--- src/rtl/output_channel_pkg.sv ---
// Shared definitions for the switch output channel: default geometry,
// flit framing bit positions and FSM state encodings.
package output_channel_pkg;

   localparam int DEF_DATA_WIDTH      = 70;
   localparam int DEF_NUMBER_CHANNELS = 5;
   localparam int DEF_FIFO_DEPTH      = 4;
   localparam int DEF_FIFO_WIDTH      = 2;

   // Framing bits for the default flit width
   localparam int BOP_BIT = DEF_DATA_WIDTH - 1;
   localparam int EOP_BIT = DEF_DATA_WIDTH - 2;

   typedef enum logic {
      ST_IDLE = 1'b0,
      ST_XFER = 1'b1
   } state_e;

   // Framing bit positions for an arbitrary flit width
   function automatic int bop_pos(input int width);
      return width - 1;
   endfunction

   function automatic int eop_pos(input int width);
      return width - 2;
   endfunction

endpackage

--- src/rtl/output_channel_if.sv ---
// Bundle of the input-side grant/pop handshake and the downstream val/ack link.
// slave = the output channel itself, master = whoever drives the inputs.
interface output_channel_if
   import output_channel_pkg::*;
#(
   parameter int DATA_WIDTH      = DEF_DATA_WIDTH,
   parameter int NUMBER_CHANNELS = DEF_NUMBER_CHANNELS
);

   logic [NUMBER_CHANNELS-1:0]            x_req;
   logic [NUMBER_CHANNELS-1:0]            x_rok;
   logic [DATA_WIDTH*NUMBER_CHANNELS-1:0] x_din;
   logic [NUMBER_CHANNELS-1:0]            x_gnt;
   logic [NUMBER_CHANNELS-1:0]            x_ack;
   logic [DATA_WIDTH-1:0]                 out_data;
   logic                                  out_val;
   logic                                  out_ack;

   modport slave (
      input  x_req, x_rok, x_din, out_ack,
      output x_gnt, x_ack, out_data, out_val
   );

   modport master (
      output x_req, x_rok, x_din, out_ack,
      input  x_gnt, x_ack, out_data, out_val
   );

endinterface

--- src/rtl/output_channel_rr_arbiter.sv ---
// Round-robin requester selection: first asserted request at or after ptr,
// wrapping modulo NUMBER_CHANNELS. Purely combinational.
module output_rr_arbiter #(
   parameter int NUMBER_CHANNELS = 5,
   parameter int PTR_W           = 3
) (
   input  logic [NUMBER_CHANNELS-1:0] req,
   input  logic [PTR_W-1:0]           ptr,
   output logic [NUMBER_CHANNELS-1:0] gnt,
   output logic [PTR_W-1:0]           sel,
   output logic                       any
);

   // Scan requesters starting from the priority pointer; first hit wins
   always_comb begin
      int idx;
      idx = 0;
      gnt = '0;
      sel = '0;
      any = 1'b0;
      for (int off = 0; off < NUMBER_CHANNELS; off++) begin
         idx = (int'(ptr) + off) % NUMBER_CHANNELS;
         if (!any && req[idx]) begin
            any      = 1'b1;
            gnt[idx] = 1'b1;
            sel      = PTR_W'(idx);
         end
      end
   end

endmodule

--- src/rtl/output_channel.sv ---
// Switch output stage: round-robin packet arbitration across the input
// channels' per-output FIFOs, flit transfer from the granted FIFO into a
// small output buffer, and val/ack delivery to the next hop.
module output_channel
   import output_channel_pkg::*;
#(
   parameter int DATA_WIDTH      = DEF_DATA_WIDTH,
   parameter int NUMBER_CHANNELS = DEF_NUMBER_CHANNELS,
   parameter int FIFO_DEPTH      = DEF_FIFO_DEPTH,
   parameter int FIFO_WIDTH      = DEF_FIFO_WIDTH
) (
   input  logic             clk,
   input  logic             rst,
   output_channel_if.slave  bus
);

   localparam int PTR_W   = (NUMBER_CHANNELS > 1) ? $clog2(NUMBER_CHANNELS) : 1;
   localparam int EOP_POS = eop_pos(DATA_WIDTH);

   // Arbitration / grant state
   state_e                     state_q, state_d;
   logic [NUMBER_CHANNELS-1:0] gnt_q, gnt_d;
   logic [PTR_W-1:0]           sel_q, sel_d;
   logic [PTR_W-1:0]           ptr_q, ptr_d;

   // Output buffer state
   logic [FIFO_DEPTH-1:0][DATA_WIDTH-1:0] mem_q, mem_d;
   logic [FIFO_WIDTH-1:0]                 wr_q, wr_d;
   logic [FIFO_WIDTH-1:0]                 rd_q, rd_d;
   logic [FIFO_WIDTH:0]                   cnt_q, cnt_d;

   logic [NUMBER_CHANNELS-1:0] arb_gnt;
   logic [PTR_W-1:0]           arb_sel;
   logic                       arb_any;
   logic [NUMBER_CHANNELS-1:0] ack_vec;
   logic [DATA_WIDTH-1:0]      head;
   logic                       full, empty;
   logic                       push, out_pop;

   output_rr_arbiter #(
      .NUMBER_CHANNELS (NUMBER_CHANNELS),
      .PTR_W           (PTR_W)
   ) u_arb (
      .req (bus.x_req),
      .ptr (ptr_q),
      .gnt (arb_gnt),
      .sel (arb_sel),
      .any (arb_any)
   );

   assign full    = (cnt_q == (FIFO_WIDTH+1)'(FIFO_DEPTH));
   assign empty   = (cnt_q == '0);
   assign head    = bus.x_din[sel_q*DATA_WIDTH +: DATA_WIDTH];
   // Push is gated only by full: a same-cycle downstream pop does not open a slot
   assign push    = (state_q == ST_XFER) && bus.x_rok[sel_q] && !full;
   assign out_pop = !empty && bus.out_ack;

   // Grant FSM: pick a packet in IDLE, hold the grant until its EOP flit is popped
   always_comb begin
      state_d = state_q;
      gnt_d   = gnt_q;
      sel_d   = sel_q;
      ptr_d   = ptr_q;
      ack_vec = '0;
      case (state_q)
         ST_IDLE: begin
            if (arb_any) begin
               gnt_d   = arb_gnt;
               sel_d   = arb_sel;
               state_d = ST_XFER;
            end else begin
               gnt_d = '0;
            end
         end
         ST_XFER: begin
            if (push) begin
               ack_vec[sel_q] = 1'b1;
               if (head[EOP_POS]) begin
                  gnt_d   = '0;
                  state_d = ST_IDLE;
                  ptr_d   = (sel_q == PTR_W'(NUMBER_CHANNELS-1)) ? '0 : sel_q + 1'b1;
               end
            end
         end
         default: begin
            state_d = ST_IDLE;
            gnt_d   = '0;
         end
      endcase
   end

   // Output buffer: write popped flit, advance pointers, track occupancy
   always_comb begin
      mem_d = mem_q;
      wr_d  = wr_q;
      rd_d  = rd_q;
      cnt_d = cnt_q;
      if (push) begin
         mem_d[wr_q] = head;
         wr_d        = wr_q + 1'b1;
      end
      if (out_pop) begin
         rd_d = rd_q + 1'b1;
      end
      case ({push, out_pop})
         2'b10:   cnt_d = cnt_q + 1'b1;
         2'b01:   cnt_d = cnt_q - 1'b1;
         default: cnt_d = cnt_q;
      endcase
   end

   // State registers with synchronous reset; a reset drops any partial packet
   always_ff @(posedge clk) begin
      if (rst) begin
         state_q <= ST_IDLE;
         gnt_q   <= '0;
         sel_q   <= '0;
         ptr_q   <= '0;
         mem_q   <= '0;
         wr_q    <= '0;
         rd_q    <= '0;
         cnt_q   <= '0;
      end else begin
         state_q <= state_d;
         gnt_q   <= gnt_d;
         sel_q   <= sel_d;
         ptr_q   <= ptr_d;
         mem_q   <= mem_d;
         wr_q    <= wr_d;
         rd_q    <= rd_d;
         cnt_q   <= cnt_d;
      end
   end

   assign bus.x_gnt    = gnt_q;
   assign bus.x_ack    = ack_vec;
   assign bus.out_val  = !empty;
   assign bus.out_data = empty ? '0 : mem_q[rd_q];

endmodule

--- src/flat_wrapper.sv ---
// flat-port wrapper written by rule: the top's interface ports become plain ports
module output_channel_flat import output_channel_pkg::*;
#(
   parameter int DATA_WIDTH      = DEF_DATA_WIDTH,
   parameter int NUMBER_CHANNELS = DEF_NUMBER_CHANNELS,
   parameter int FIFO_DEPTH      = DEF_FIFO_DEPTH,
   parameter int FIFO_WIDTH      = DEF_FIFO_WIDTH
)
  (clk, rst, bus_x_req, bus_x_rok, bus_x_din, bus_out_ack, bus_x_gnt, bus_x_ack, bus_out_data, bus_out_val);
  output_channel_if #(.DATA_WIDTH(DATA_WIDTH), .NUMBER_CHANNELS(NUMBER_CHANNELS)) bus_i ();
  input  logic clk;
  input  logic rst;
  input wire logic [$bits(bus_i.x_req)-1:0] bus_x_req;
  input wire logic [$bits(bus_i.x_rok)-1:0] bus_x_rok;
  input wire logic [$bits(bus_i.x_din)-1:0] bus_x_din;
  input wire logic [$bits(bus_i.out_ack)-1:0] bus_out_ack;
  output wire logic [$bits(bus_i.x_gnt)-1:0] bus_x_gnt;
  output wire logic [$bits(bus_i.x_ack)-1:0] bus_x_ack;
  output wire logic [$bits(bus_i.out_data)-1:0] bus_out_data;
  output wire logic [$bits(bus_i.out_val)-1:0] bus_out_val;
  assign bus_i.x_req = bus_x_req;
  assign bus_i.x_rok = bus_x_rok;
  assign bus_i.x_din = bus_x_din;
  assign bus_i.out_ack = bus_out_ack;
  assign bus_x_gnt = bus_i.x_gnt;
  assign bus_x_ack = bus_i.x_ack;
  assign bus_out_data = bus_i.out_data;
  assign bus_out_val = bus_i.out_val;
  output_channel #(.DATA_WIDTH(DATA_WIDTH), .NUMBER_CHANNELS(NUMBER_CHANNELS), .FIFO_DEPTH(FIFO_DEPTH), .FIFO_WIDTH(FIFO_WIDTH)) u_core (.clk(clk), .rst(rst), .bus(bus_i));
endmodule
--- config.mk ---
export PLATFORM = asap7
export DESIGN_NAME = output_channel_flat
export DESIGN_NICKNAME = d
export VERILOG_FILES = /design/src/rtl/output_channel_pkg.sv /design/src/rtl/output_channel_if.sv /design/src/rtl/output_channel_rr_arbiter.sv /design/src/rtl/output_channel.sv /design/src/flat_wrapper.sv
export SDC_FILE = /design/constraint.sdc
export NUM_CORES = 1
export LEC_CHECK = 0
export BUFFER_PORTS_ARGS = -buffer_cell BUFx2_ASAP7_75t_R
export CORE_ASPECT_RATIO = 0.75
export CORE_MARGIN = 1.2
export CORE_UTILIZATION = 55
export CORNER = BC
export DETAILED_ROUTE_END_ITERATION = 10
export HOLD_SLACK_MARGIN = 8.0
export PLACE_DENSITY = 0.89
export SYNTH_ARGS = -nofsm -noshare
export SYNTH_HDL_FRONTEND = slang
export SYNTH_HIERARCHICAL = 1
export SYNTH_MINIMUM_KEEP_SIZE = 0
export SYNTH_SLANG_ARGS = --single-unit
export TNS_END_PERCENT = 10
--- constraint.sdc ---
# times in ps, capacitances in fF
create_clock -name clk -period 540 [get_ports clk]
set_clock_uncertainty 20 [all_clocks]
set_input_delay 27 -clock clk [delete_from_list [all_inputs] [get_ports clk]]
set_output_delay 27 -clock clk [all_outputs]
set_load 2 [all_outputs]
# Word level (Yosys, flattened, before mapping)

Index checks and enable logic that the tools add are counted.

Equality and inequality tests: 6
Shift operators: 1
Bitwise logic cells: 5
Add/subtract/negate cells: 9
Order comparisons: 15
Reduce and logical (&&, ||, !) cells: 25
Multipliers: 1
Divide/modulo/power cells: 5
Muxes and demuxes: 62

Operators with widths:

| cell                                                         | count |
|---|---|
| variable part select 350 x 11 -> 70 bit                      | 1 |
| bitwise mux 280 bit                                          | 1 |
| two-way mux 70 bit                                           | 3 |
| >= comparator 32 x 1 -> 1 bit (second input constant)        | 5 |
| less-than comparator 32 x 5 -> 1 bit (second input constant) | 5 |
| binary-select mux 70 bit (select 2 bit)                      | 1 |
| demux 70 bit (select 2 bit)                                  | 1 |
| remainder unit 32 x 4 -> 32 bit (second input constant)      | 4 |
| two-way mux 5 bit                                            | 10 |
| remainder unit 4 x 4 -> 32 bit (second input constant)       | 1 |
| two-way mux 1 bit                                            | 25 |
| bitwise OR 5 bit                                             | 4 |
| binary-select mux 1 bit (select 3 bit)                       | 6 |
| demux 1 bit (select 3 bit)                                   | 6 |
| two-way mux 3 bit                                            | 6 |
| logical AND 1 bit                                            | 14 |
| case mux 5 bit (2 select lines)                              | 1 |
| multiplier 3 x 6 -> 9 bit (second input constant)            | 1 |
| adder 3 x 2 -> 4 bit (second input constant)                 | 2 |
| adder 3 x 1 -> 3 bit (second input constant)                 | 2 |
| equality test 3 bit (second input constant)                  | 2 |
| logical NOT 1 bit                                            | 6 |
| less-than comparator 2 x 3 -> 1 bit (second input constant)  | 2 |
| case mux 3 bit (2 select lines)                              | 1 |
| 16 further kinds                                             | 19 |

Input port bits: 363
Output and inout bits: 81
Bits in registers: 299

# Longest topological paths before layout

Gate-level depths: netlist of run 1.

Depth after elaboration: 19
Depth in mapped cells: 14
Depth with buffers taken out: 10

# Hierarchy

The synthesis of run 1 kept the hierarchy.

Modules (own cells, without submodules):

| module            | times used | area an instance (um^2) | cells each |
|---|---|---|---|
| output_channel    | 1          | 277.691                 | 2244 |
| output_rr_arbiter | 1          | 15.163                  | 139 |

# Worst setup path after synthesis of run 1

Ideal clock, no wire load.

Kind: reg-to-reg
Start: reg u_core.ptr_q[1]
End: reg u_core.sel_q[2]
Path slack: 234.9 ps
Arrival: 275.0 ps
Period minus slack after synthesis: 305.1 ps
Library setup time: 10.1 ps
Cell stages (with the launch flop): 13
Required time: 509.9 ps
Cells stage by stage: DFFHQNx1 INVx1 INVx2 BUFx2 AO21x1 AO21x1 OA22x2 AND4x1 AO222x2 AO21x1 BUFx2 OR2x2 OA211x2

Elaborated cells between the ends (all ways): 43

RTL lines:

| what                                                                     | line                            | text |
|---|---|---|
| from (decl)                                                              | output_channel.sv:24            | `logic [PTR_W-1:0] ptr_q, ptr_d;` |
| from (signal assigned)                                                   | output_channel.sv:127           | `ptr_q <= ptr_d;` |
| branches (longest 16 deep; another with remainder unit 32 x 4 -> 32 bit) | n/a                             |  |
| two-way mux 3 bit (*)                                                    | output_channel_rr_arbiter.sv:23 | `if (!any && req[idx]) begin` |
| net u_core.arb_sel[2]                                                    | output_channel.sv:33            | `logic [PTR_W-1:0] arb_sel;` |
| to (signal assigned)                                                     | output_channel.sv:126           | `sel_q <= sel_d;` |
| to (decl)                                                                | output_channel.sv:23            | `logic [PTR_W-1:0] sel_q, sel_d;` |

Mark *: on every way through the listed nets, which the timed path passes. The select of a mux whose other input is x is not followed.
A chain may end at the register's enable or synchronous reset.

# Worst setup path in the final report of run 1

Start: reg u_core.sel_q[1]
End: reg u_core/mem_q[104] (netlist name)

Longest elaborated chain between the ends: 4
Elaborated cells between the ends (all ways): 7

Ends and longest elaborated chain:

| what                                                              | line                  | text |
|---|---|---|
| branches (longest 4 deep; another with multiplier 3 x 6 -> 9 bit) | n/a                   |  |
| to (signal assigned)                                              | output_channel.sv:128 | `mem_q <= mem_d;` |
| to (decl)                                                         | output_channel.sv:27  | `logic [FIFO_DEPTH-1:0][DATA_WIDTH-1:0] mem_q, mem_d;` |

Several ways; the timed one is not identified. The select of a mux whose other input is x is not followed.

==> results by group, run 1 <==
Global routing
  • Vias in the first global route: ~26,000
  • First-pass GRT wire length: 13,220 um
  • Pin count of the biggest net entering global routing: 141
  • GRT Total Usage: ~16%
  • Total gr overflow: 0

Drt
  • Wire length per cell: 2.616 um
  • Via count: 26,980
  • Initial DRT Pass Iterations: 4
  • DR iter-0 viols: 777
  • Drt drc: 0
  • ANT nets after route: 0
  • Final wirelength: 8893 um
  • Via-per-instance ratio: 7.934

Min path
  • Worst Hold Class: input port to flop
  • WHS Path Cells: 6

Clock tree
  • Clock Path Buffers: 3
  • Clock latency on the worst-skew pair: 67 ps
  • Root Driver: BUFx8
  • Setup Buffers After CTS: 0
  • CTS tree: done
  • Sink Count: 299
  • Total CTS buffers: 16
  • H-tree levels: 1
  • Post-CTS Resized: 0
  • # hold bufs at CTS: 568
  • Reg clk slew, reported paths: ~16 ps

STA
  • Slew HR: 18.10%
  • Hold Vio Cnt, Final: 0
  • Final TNS setup: 0 ps
  • Tcrit/Tclk final: 89.75%
  • RSZ-0062 raised after global routing: no
  • Final setup viols: 0
  • Worst-Margin Slew: 262.1 ps
  • Crit path time final: 484.7 ps
  • Max-slew violations: 0
  • Fmax: between 2 and 2.5 GHz

Die
  • Floorplan row count: 73
  • # IOs: 444
  • Core area: about 520 um^2
  • Die W: 29.04 um
  • Starting Density: 55.92%
  • Die Ht: ~22 um
  • Die Area: roughly 650 um^2

Yosys
  • Area share of the largest cell type after synthesis: 29.77%
  • Largest family of logic cells by synthesized area: compound AO/OA/AOI/OAI gates
  • Synth Cell Area: 292.9 um^2
  • Adder-Cell Fraction of Synth Area: less than 1%
  • Avg Cell Area, Syn: 0.1229 um^2
  • Compound-cell area share of the yosys netlist: 36.98%
  • Simple-gate share of the synthesized area: 20.52%
  • Cells after Synth: between 2,000 and 2,500
  • Sequential fraction of the synthesis area: between 20 and 30%
  • Post-synthesis xor/xnor area fraction: 0.4381%
  • Synth Net Count: 2,746
  • Synthesized flop and latch total: 299
  • Top FF cell, synth: DFFHQNx1
  • Number of synthesis warnings: 34
  • Synth top area cells: DFFHQNx1, AOI211x1, OA211x2
  • Netlist cell types: 44
  • Post-synth ARST share: 0%
  • Largest area contributor in the netlist: DFFHQNx1

Setup path
  • Worst setup SP type: flop
  • Critical path class: flop to flop
  • CP required: around 580 ps
  • CP arrival: 526 ps
  • Worst Reg2Reg Path Length in Cells: 11
  • Crit-path max FO: 89
  • Worst Setup End Kind: flop

Power and ir drop
  • Pwr/cell area: 14,300 mW/mm^2
  • Peak VDD IR: 5.038 mV
  • Tot Pwr: 5.203 mW
  • Leak pwr: 227.8 nW

Final layout
  • Cell Count, Final, Fillers Out: between 3,000 and 4,000
  • Share of layout cells above drive strength 1: 58.00%
  • FILL cells: ~2,100
  • Multi-input gate area: 170.2 um^2
  • Area grow syn2layout: 24.23%
  • Nets@finish: 3,571
  • Reg area: 87.26 um^2
  • Ant. Diodes: 0

Place
  • Final GP Congestion: approximately 0.6
  • Placed Cells: about 2,800
  • HPWL after detailed placement: 5107 um
  • PortBufs: 443

Run
  • Max cap viols: 0

Outcome
  • Status: finished, final reports clean
==> where the power goes <==
group / internal (mW) / switching [mW]
clock network: 0.327 / 0.306
logic: 1.71 / 1.61
registers: 1.11 / 0.137
total: 3.15 / 2.05
==> logic make-up (layout without fill, tap and decap cells) <==
family                   after synthesis  count (layout)
XOR/XNOR                               8               8
AO/OA/AOI/OAI                        780             780
adder cells (fa/ha/maj)                2               2
AND/OR/NAND/NOR                      682             682
buffers and inverters                612            1446
flip-flops                           299             299
==> cell type report <==
type	count	area share [%]
clock inverters	5	0.1803
repair buffers	1042	21.32
inverters	377	4.581
well taps	183	1.467
clock buffers	22	1.691
multi-input cells	1472	46.78
flip-flops and latches	299	23.99
==> worst paths after layout <==
check / from / to / slack [ps]
max: u_core/sel_q[1] / u_core/mem_q[104] / 55
min: bus_x_din[17] / u_core/mem_q[87] / 10
max reg2reg: u_core/sel_q[1] / u_core/mem_q[104] / 55
min reg2reg: u_core/mem_q[274] / u_core/mem_q[274] / 28
==> registers in the layout, indices dropped and copies added, names as in the netlist <==
register          flops
u_core/mem_q        280
u_core/ptr_q          3
u_core/cnt_q          3
u_core/state_q        1
u_core/wr_q           2
u_core/bus.x_gnt      5
u_core/sel_q          3
u_core/rd_q           2
==> critical path, stage by stage, from the launching register on <==
cell and delay [ps]:
DFFHQNx3 60, BUFx6f 31, BUFx16f 34, BUFx3 65
NAND2x1 35, OA211x2 26, BUFx2 16, OA33x2 20
BUFx2 14, BUFx2 19, AOI211x1 14, BUFx2 21
==> cells in the mapped netlist (all sizes together), types with 3 or more instances <==
master,count
BUF,235
NAND2,296
AND2,311
AND4,6
AND3,27
AO221,5
NOR2,6
OA21,74
AO21,27
AOI211,277
OR5,3
OR3,16
OA33,69
DFFHQN,299
OR4,7
OR2,9
XNOR2,6
AO32,12
INV,377
AOI21,3
OA211,294
AOI22,5
==> metrics by stage <==
step | instance area [um^2] | util (%) | hold slack [ps] | setup WS [ps]
final | 363.8 | 69.47 | 10.19 | 55.32
after global routing | 363.8 | 69.47 | 11.57 | 79.60
after CTS | 363.4 | 69.40 | -2.104 | 116.0
after detailed placement | 315.2 | 60.19 | 27.33 | 151.9
after global placement | 315.2 | 60.19 | 27.10 | 159.8
after floorplan | 292.9 | - | 23.11 | 234.9
==> per-layer routing <==
| layer | share of wire (%) | up-vias | track usage (%) | routed length, um |
|---|---|---|---|---|
| M2 | 29 | 13860 | 32.98 | 2610 |
| M7 | 0 | - | 0 | 0 |
| M6 | 0 | 0 | 0 | 0 |
| M5 | 6.8 | 4 | 6.267 | 608 |
| M1 | - | 9890 | - | - |
| M4 | 16 | 492 | 5.042 | 1398 |
| M3 | 48 | 2730 | 32.13 | 4276 |
==> layout by cell type, fill, tap and decap left out, types with 3 or more instances in the layout <==
master    count
AND2x2      309
AND3x1       22
AND3x2        5
AND4x1        6
AO21x1       23
AO21x2        4
AO221x1       5
AO32x1       12
AOI211x1    277
AOI21x1       3
AOI22x1       5
BUFx16f      15
BUFx2      1011
BUFx3        15
BUFx6f       14
BUFx8         4
DFFHQNx1    296
INVx1       370
INVx2         5
INVx3         3
NAND2x1     294
NOR2x1        6
OA211x2     294
OA21x2       74
OA33x2       69
OR2x2         9
OR3x1        16
OR4x1         7
OR5x1         3
XNOR2x2       6
No activity file was read; power rests on OpenSTA's default activity.
==> inputs of run 2 (changes only) <==
- REMOVE_ABC_BUFFERS: not set -> 1
==> results by group, run 2 (synthesized netlist as in run 1, its figures left out) <==
Drt
  • Wire length on M2: about 2500 um
  • Via-per-instance ratio: 7.618
  • ANT nets after route: 0
  • Final wirelength: about 7900 um
  • DR iter-0 viols: 700
  • M3 Routed Length: 3876 um
  • Wire length per cell: approximately 2.3 um
  • Drt drc: 0
  • Via count: 25,890
  • Initial DRT Pass Iterations: 5
  • M4 Wirelength: 1145 um

Clock tree
  • # hold bufs at CTS: 566
  • Root Driver: BUFx8
  • Setup Buffers After CTS: 0
  • Total CTS buffers: 16
  • Clock latency on the worst-skew pair: ~66 ps
  • Clock Path Buffers: 3
  • CTS tree: done
  • H-tree levels: 1
  • Post-CTS Resized: 0
  • Reg clk slew, reported paths: 18 ps
  • Sink Count: between 200 and 300

Outcome
  • Status: finished, final reports clean

Global routing
  • GRT Total Usage: between 10% and 20%
  • First-pass GRT wire length: 12,210 um
  • Total gr overflow: 0
  • Pin count of the biggest net entering global routing: 100
  • Vias in the first global route: ~25,000

Power and ir drop
  • Clk pwr share: 11.7%
  • Sequential share of power: 24.6%
  • P_sw: 1.968 mW
  • Pwr/cell area: 14,070 mW/mm^2
  • Peak VDD IR: approximately 7.8 mV
  • Leak pwr: 226.4 nW
  • Comb power frac: 63.7%
  • Int Pwr: 3.134 mW
  • Sw Ratio: 38.57%

Die
  • Floorplan row count: 73
  • # IOs: 444
  • Die Area: 650.1 um^2
  • Die Ht: 22.38 um
  • Core area: between 500 and 600 um^2
  • Die W: 29.04 um
  • Starting Density: 55.92%

Min path
  • Worst Hold Class: input port to flop

Final layout
  • Reg area: 87.28 um^2
  • Ant. Diodes: 0
  • Nets@finish: ~3,600
  • Share of layout cells above drive strength 1: 58.02%
  • Register bank with the most flops: u_core/mem_q
  • Area grow syn2layout: 23.85%
  • FILL cells: between 2,000 and 2,500
  • Commonest non-fill, non-tap cell in the layout: BUFx2
  • Max FFs per register: 280
  • Leading cell types in the layout, fill and taps excluded: BUFx2, INVx1, AND2x2
  • Multi-input gate area: approximately 170 um^2

STA
  • Max-slew violations: 0
  • Fmax: 2.071 GHz
  • RSZ-0062 raised after global routing: no
  • Tcrit/Tclk final: 89.41%
  • Worst-Margin Slew: 274.3 ps
  • Slew HR: 14.27%
  • Crit path time final: 482.8 ps
  • Final setup viols: 0
  • Worst hold slack: about 9.7 ps
  • Hold Vio Cnt, Final: 0
  • Final TNS setup: 0 ps

Setup path
  • Worst setup SP type: flop
  • Critical path class: flop to flop
  • Worst Setup End Kind: flop
  • CP arrival: 522 ps
  • CP required: about 580 ps
  • Crit-path max FO: 99

Run
  • Max cap viols: 0

Place
  • PortBufs: 443
  • HPWL after detailed placement: 4727 um
  • Final GP Congestion: 0.6261
[run 2: path summary, 6_finish.rpt]
kind / startpoint / to / slack (ps) / cells after the start
max: u_core/sel_q[1] / u_core/mem_q[83] / 57 / 10
min: bus_x_rok[2] / u_core/cnt_q[1] / 10 / 6
max reg2reg: u_core/sel_q[1] / u_core/mem_q[83] / 57 / 10
min reg2reg: u_core/mem_q[248] / u_core/mem_q[248] / 28 / 2
[run 2: power by group through the flow]
stage	registers, mW	logic (mW)	clock network (mW)
6_report	1.26	3.25	0.597
5_1_grt	1.26	3.36	0.621
4_1_cts	1.26	3.17	0.597
3_5_place_dp	1.29	2.69	0
3_3_place_gp	1.28	2.65	0
2_1_floorplan	1.34	2.32	0
[run 2: cell type report]
type | instances | area share [%]
Sequential cell | 299 | 24.06
Tap cell | 183 | 1.471
Multi-Input combinational cell | 1472 | 46.92
Clock inverter | 5 | 0.1085
Timing Repair Buffer | 1040 | 21.24
Clock buffer | 23 | 1.604
Inverter | 377 | 4.595
[run 2: worst max-delay path, cell delays in order (launching register included)]
cell and delay [ps]:
DFFHQNx3 77, BUFx6f 32, BUFx6f 59, NAND2x1 31, OA211x2 24, BUFx2 14
OA33x2 18, BUFx2 14, BUFx2 18, AOI211x1 14, BUFx2 21
[run 2: metal layers]
metal	track usage [%]	vias up	share of wire, %
M7	0	-	0
M6	0	0	0
M5	3.647	0	4.7
M4	4.502	348	14
M3	29.34	2204	49
M2	30.70	13460	32
M1	-	9887	-
[run 2: through the flow]
step | instance area (um^2) | power (mW) | instances | worst slack [ps] | util (%)
after global routing | 362.7 | 5.241 | 3399 | 71.86 | 69.26
after detailed placement | 315.0 | 3.973 | 2802 | 144.3 | 60.15
after CTS | 362.5 | 5.027 | 3396 | 133.2 | 69.22
after global placement | 315.0 | 3.931 | 2802 | 148.6 | 60.15
after floorplan | 273.8 | 3.659 | 2148 | -845.0 | -
final | 362.7 | 5.102 | 3399 | 57.16 | 69.26
==> inputs of run 3 (changes only) <==
- PLACE_DENSITY: 0.89 -> 0.78
==> results by group, run 3 (synthesized netlist as in run 1, its figures left out) <==
Setup path
  • Worst setup SP type: flop
  • CP top delay family: buffers and inverters
  • Critical Path Most Common Cell: BUFx2
  • Buffers & Inverters on Critical Path: 6
  • Worst Setup End Kind: flop
  • Critical path class: flop to flop
  • CP required: ~580 ps
  • CP arrival: 527 ps
  • Crit-path max FO: around 110
  • Slowest CP cell: BUFx3
  • Crit-path max cell delay: 81 ps
  • Critical Path, Cell by Cell: BUFx6f > BUFx3 > OA211x2 > BUFx2 > OA33x2 > BUFx2 > BUFx2 > AOI211x1 > BUFx2

Clock tree
  • Setup Buffers After CTS: 0
  • Sink Count: 299
  • # hold bufs at CTS: 570
  • Root Driver: BUFx8
  • Reg clk slew, reported paths: 16 ps
  • Post-CTS Resized: 0
  • Clock Path Buffers: 3
  • Total CTS buffers: 16
  • Clock latency on the worst-skew pair: 67 ps
  • H-tree levels: 1
  • CTS tree: done

Final layout
  • Area grow syn2layout: 24.19%
  • Fin area: 363.7 um^2
  • Ant. Diodes: 0
  • Register bank with the most flops: u_core/mem_q
  • Final Util: 69.45%
  • Nets@finish: 3,576
  • Leading cell types in the layout, fill and taps excluded: BUFx2, INVx1, AND2x2
  • Share of layout cells above drive strength 1: 58.08%
  • Commonest non-fill, non-tap cell in the layout: BUFx2
  • Max FFs per register: 280

STA
  • RSZ-0062 raised after global routing: no
  • Slew HR: -7.375%
  • Setup slack after layout: 48.45 ps
  • Crit path time final: 491.5 ps
  • Final setup viols: 0
  • Max-slew violations: 29
  • Fmax: 2.034 GHz
  • Worst hold slack: 11.53 ps
  • Hold Vio Cnt, Final: 0
  • Worst-Margin Slew: ~340 ps
  • Tcrit/Tclk final: roughly nine tenths

Drt
  • Wire length on M2: between 2000 and 3000 um
  • M3 Routed Length: between 3000 and 4000 um
  • Via count: between 20,000 and 30,000
  • Final wirelength: 8002 um
  • M4 Wirelength: roughly 1000 um
  • Initial DRT Pass Iterations: 4
  • Via-per-instance ratio: 7.632
  • Drt drc: 0
  • Wire length per cell: between 2 and 2.5 um
  • DR iter-0 viols: 648
  • ANT nets after route: 0

Place
  • PortBufs: ~440
  • Placement Cell Area: 314.7 um^2
  • Place WS: 146.4 ps
  • Final GP Congestion: 0.5948
  • HPWL after detailed placement: 4641 um

Die
  • # IOs: 444
  • Die W: between 20 and 30 um
  • Starting Density: 55.92%
  • Floorplan row count: 73
  • Core area: 523.7 um^2
  • Die Area: 650.1 um^2
  • Die Ht: ~22 um

Outcome
  • Status: complete, but fails checks
  • Violated checks: slew limit

Power and ir drop
  • Tot Pwr: a little over 5 mW
  • Leak pwr: 227.4 nW
  • Pwr/cell area: 14,140 mW/mm^2
  • Peak VDD IR: 6.021 mV

Global routing
  • GR Util M3: 30.08%
  • Vias in the first global route: 24,240
  • M2 Usage GRT: around a third
  • First-pass GRT wire length: about 12,000 um
  • GR peak layer: M2
  • GRT Total Usage: ~14%
  • Total gr overflow: 0
  • M4 GRT Util: about 3.9%
  • Pin count of the biggest net entering global routing: 110

Run
  • Max cap viols: 0

Min path
  • Worst Hold Class: input port to flop
==> run 3: changes by cell type in the layout (fill, tap and decap cells not counted), sizes merged <==
cell	before	now
INV	382	381
BUF	1063	1071
==> run 3: area by class of cell <==
class,instances,area (um^2)
repair buffers,1047,77.59
inverters,377,16.66
fillers,2455,160.0
multi-input cells,1472,170.2
flip-flops and latches,299,87.26
clock buffers,24,6.299
clock inverters,4,0.3645
well taps,183,5.336
==> run 3: power breakdown <==
group	leakage, nW	switching (mW)	internal [mW]
Sequential	49.3	0.143	1.12
Combinational	172	1.53	1.72
Clock	6.47	0.300	0.330
==> run 3: path summary, 6_finish.rpt <==
| kind | to | slack, ps | cells after the start | from |
|---|---|---|---|---|
| setup / recovery | u_core/mem_q[153] | 48 | 9 | u_core/sel_q[1] |
| hold / removal | u_core/bus.x_gnt[4] | 12 | 5 | bus_x_req[4] |
| setup reg to reg | u_core/mem_q[153] | 48 | 9 | u_core/sel_q[1] |
| hold reg to reg | u_core/mem_q[247] | 27 | 2 | u_core/mem_q[247] |
==> run 3: metal layers <==
layer	vias to the layer above	part of all wire (%)
M6	0	0
M4	329	13
M5	0	3.6
M7	-	0
M1	9901	-
M2	13650	34
M3	2118	50
==> run 3: tightest hold or removal path: cells and delay by family <==
family                 cells  cell delay (ps)
AOI/OAI and AO/OA          3               52
buffers and inverters      2               31
==> run 3: metrics by stage <==
step                TNS, ps  std cells
finish                    0       3406
global route              0       3406
floorplan           -252697       2148
detailed placement        0       2801
global placement          0       2801
CTS                       0       3399
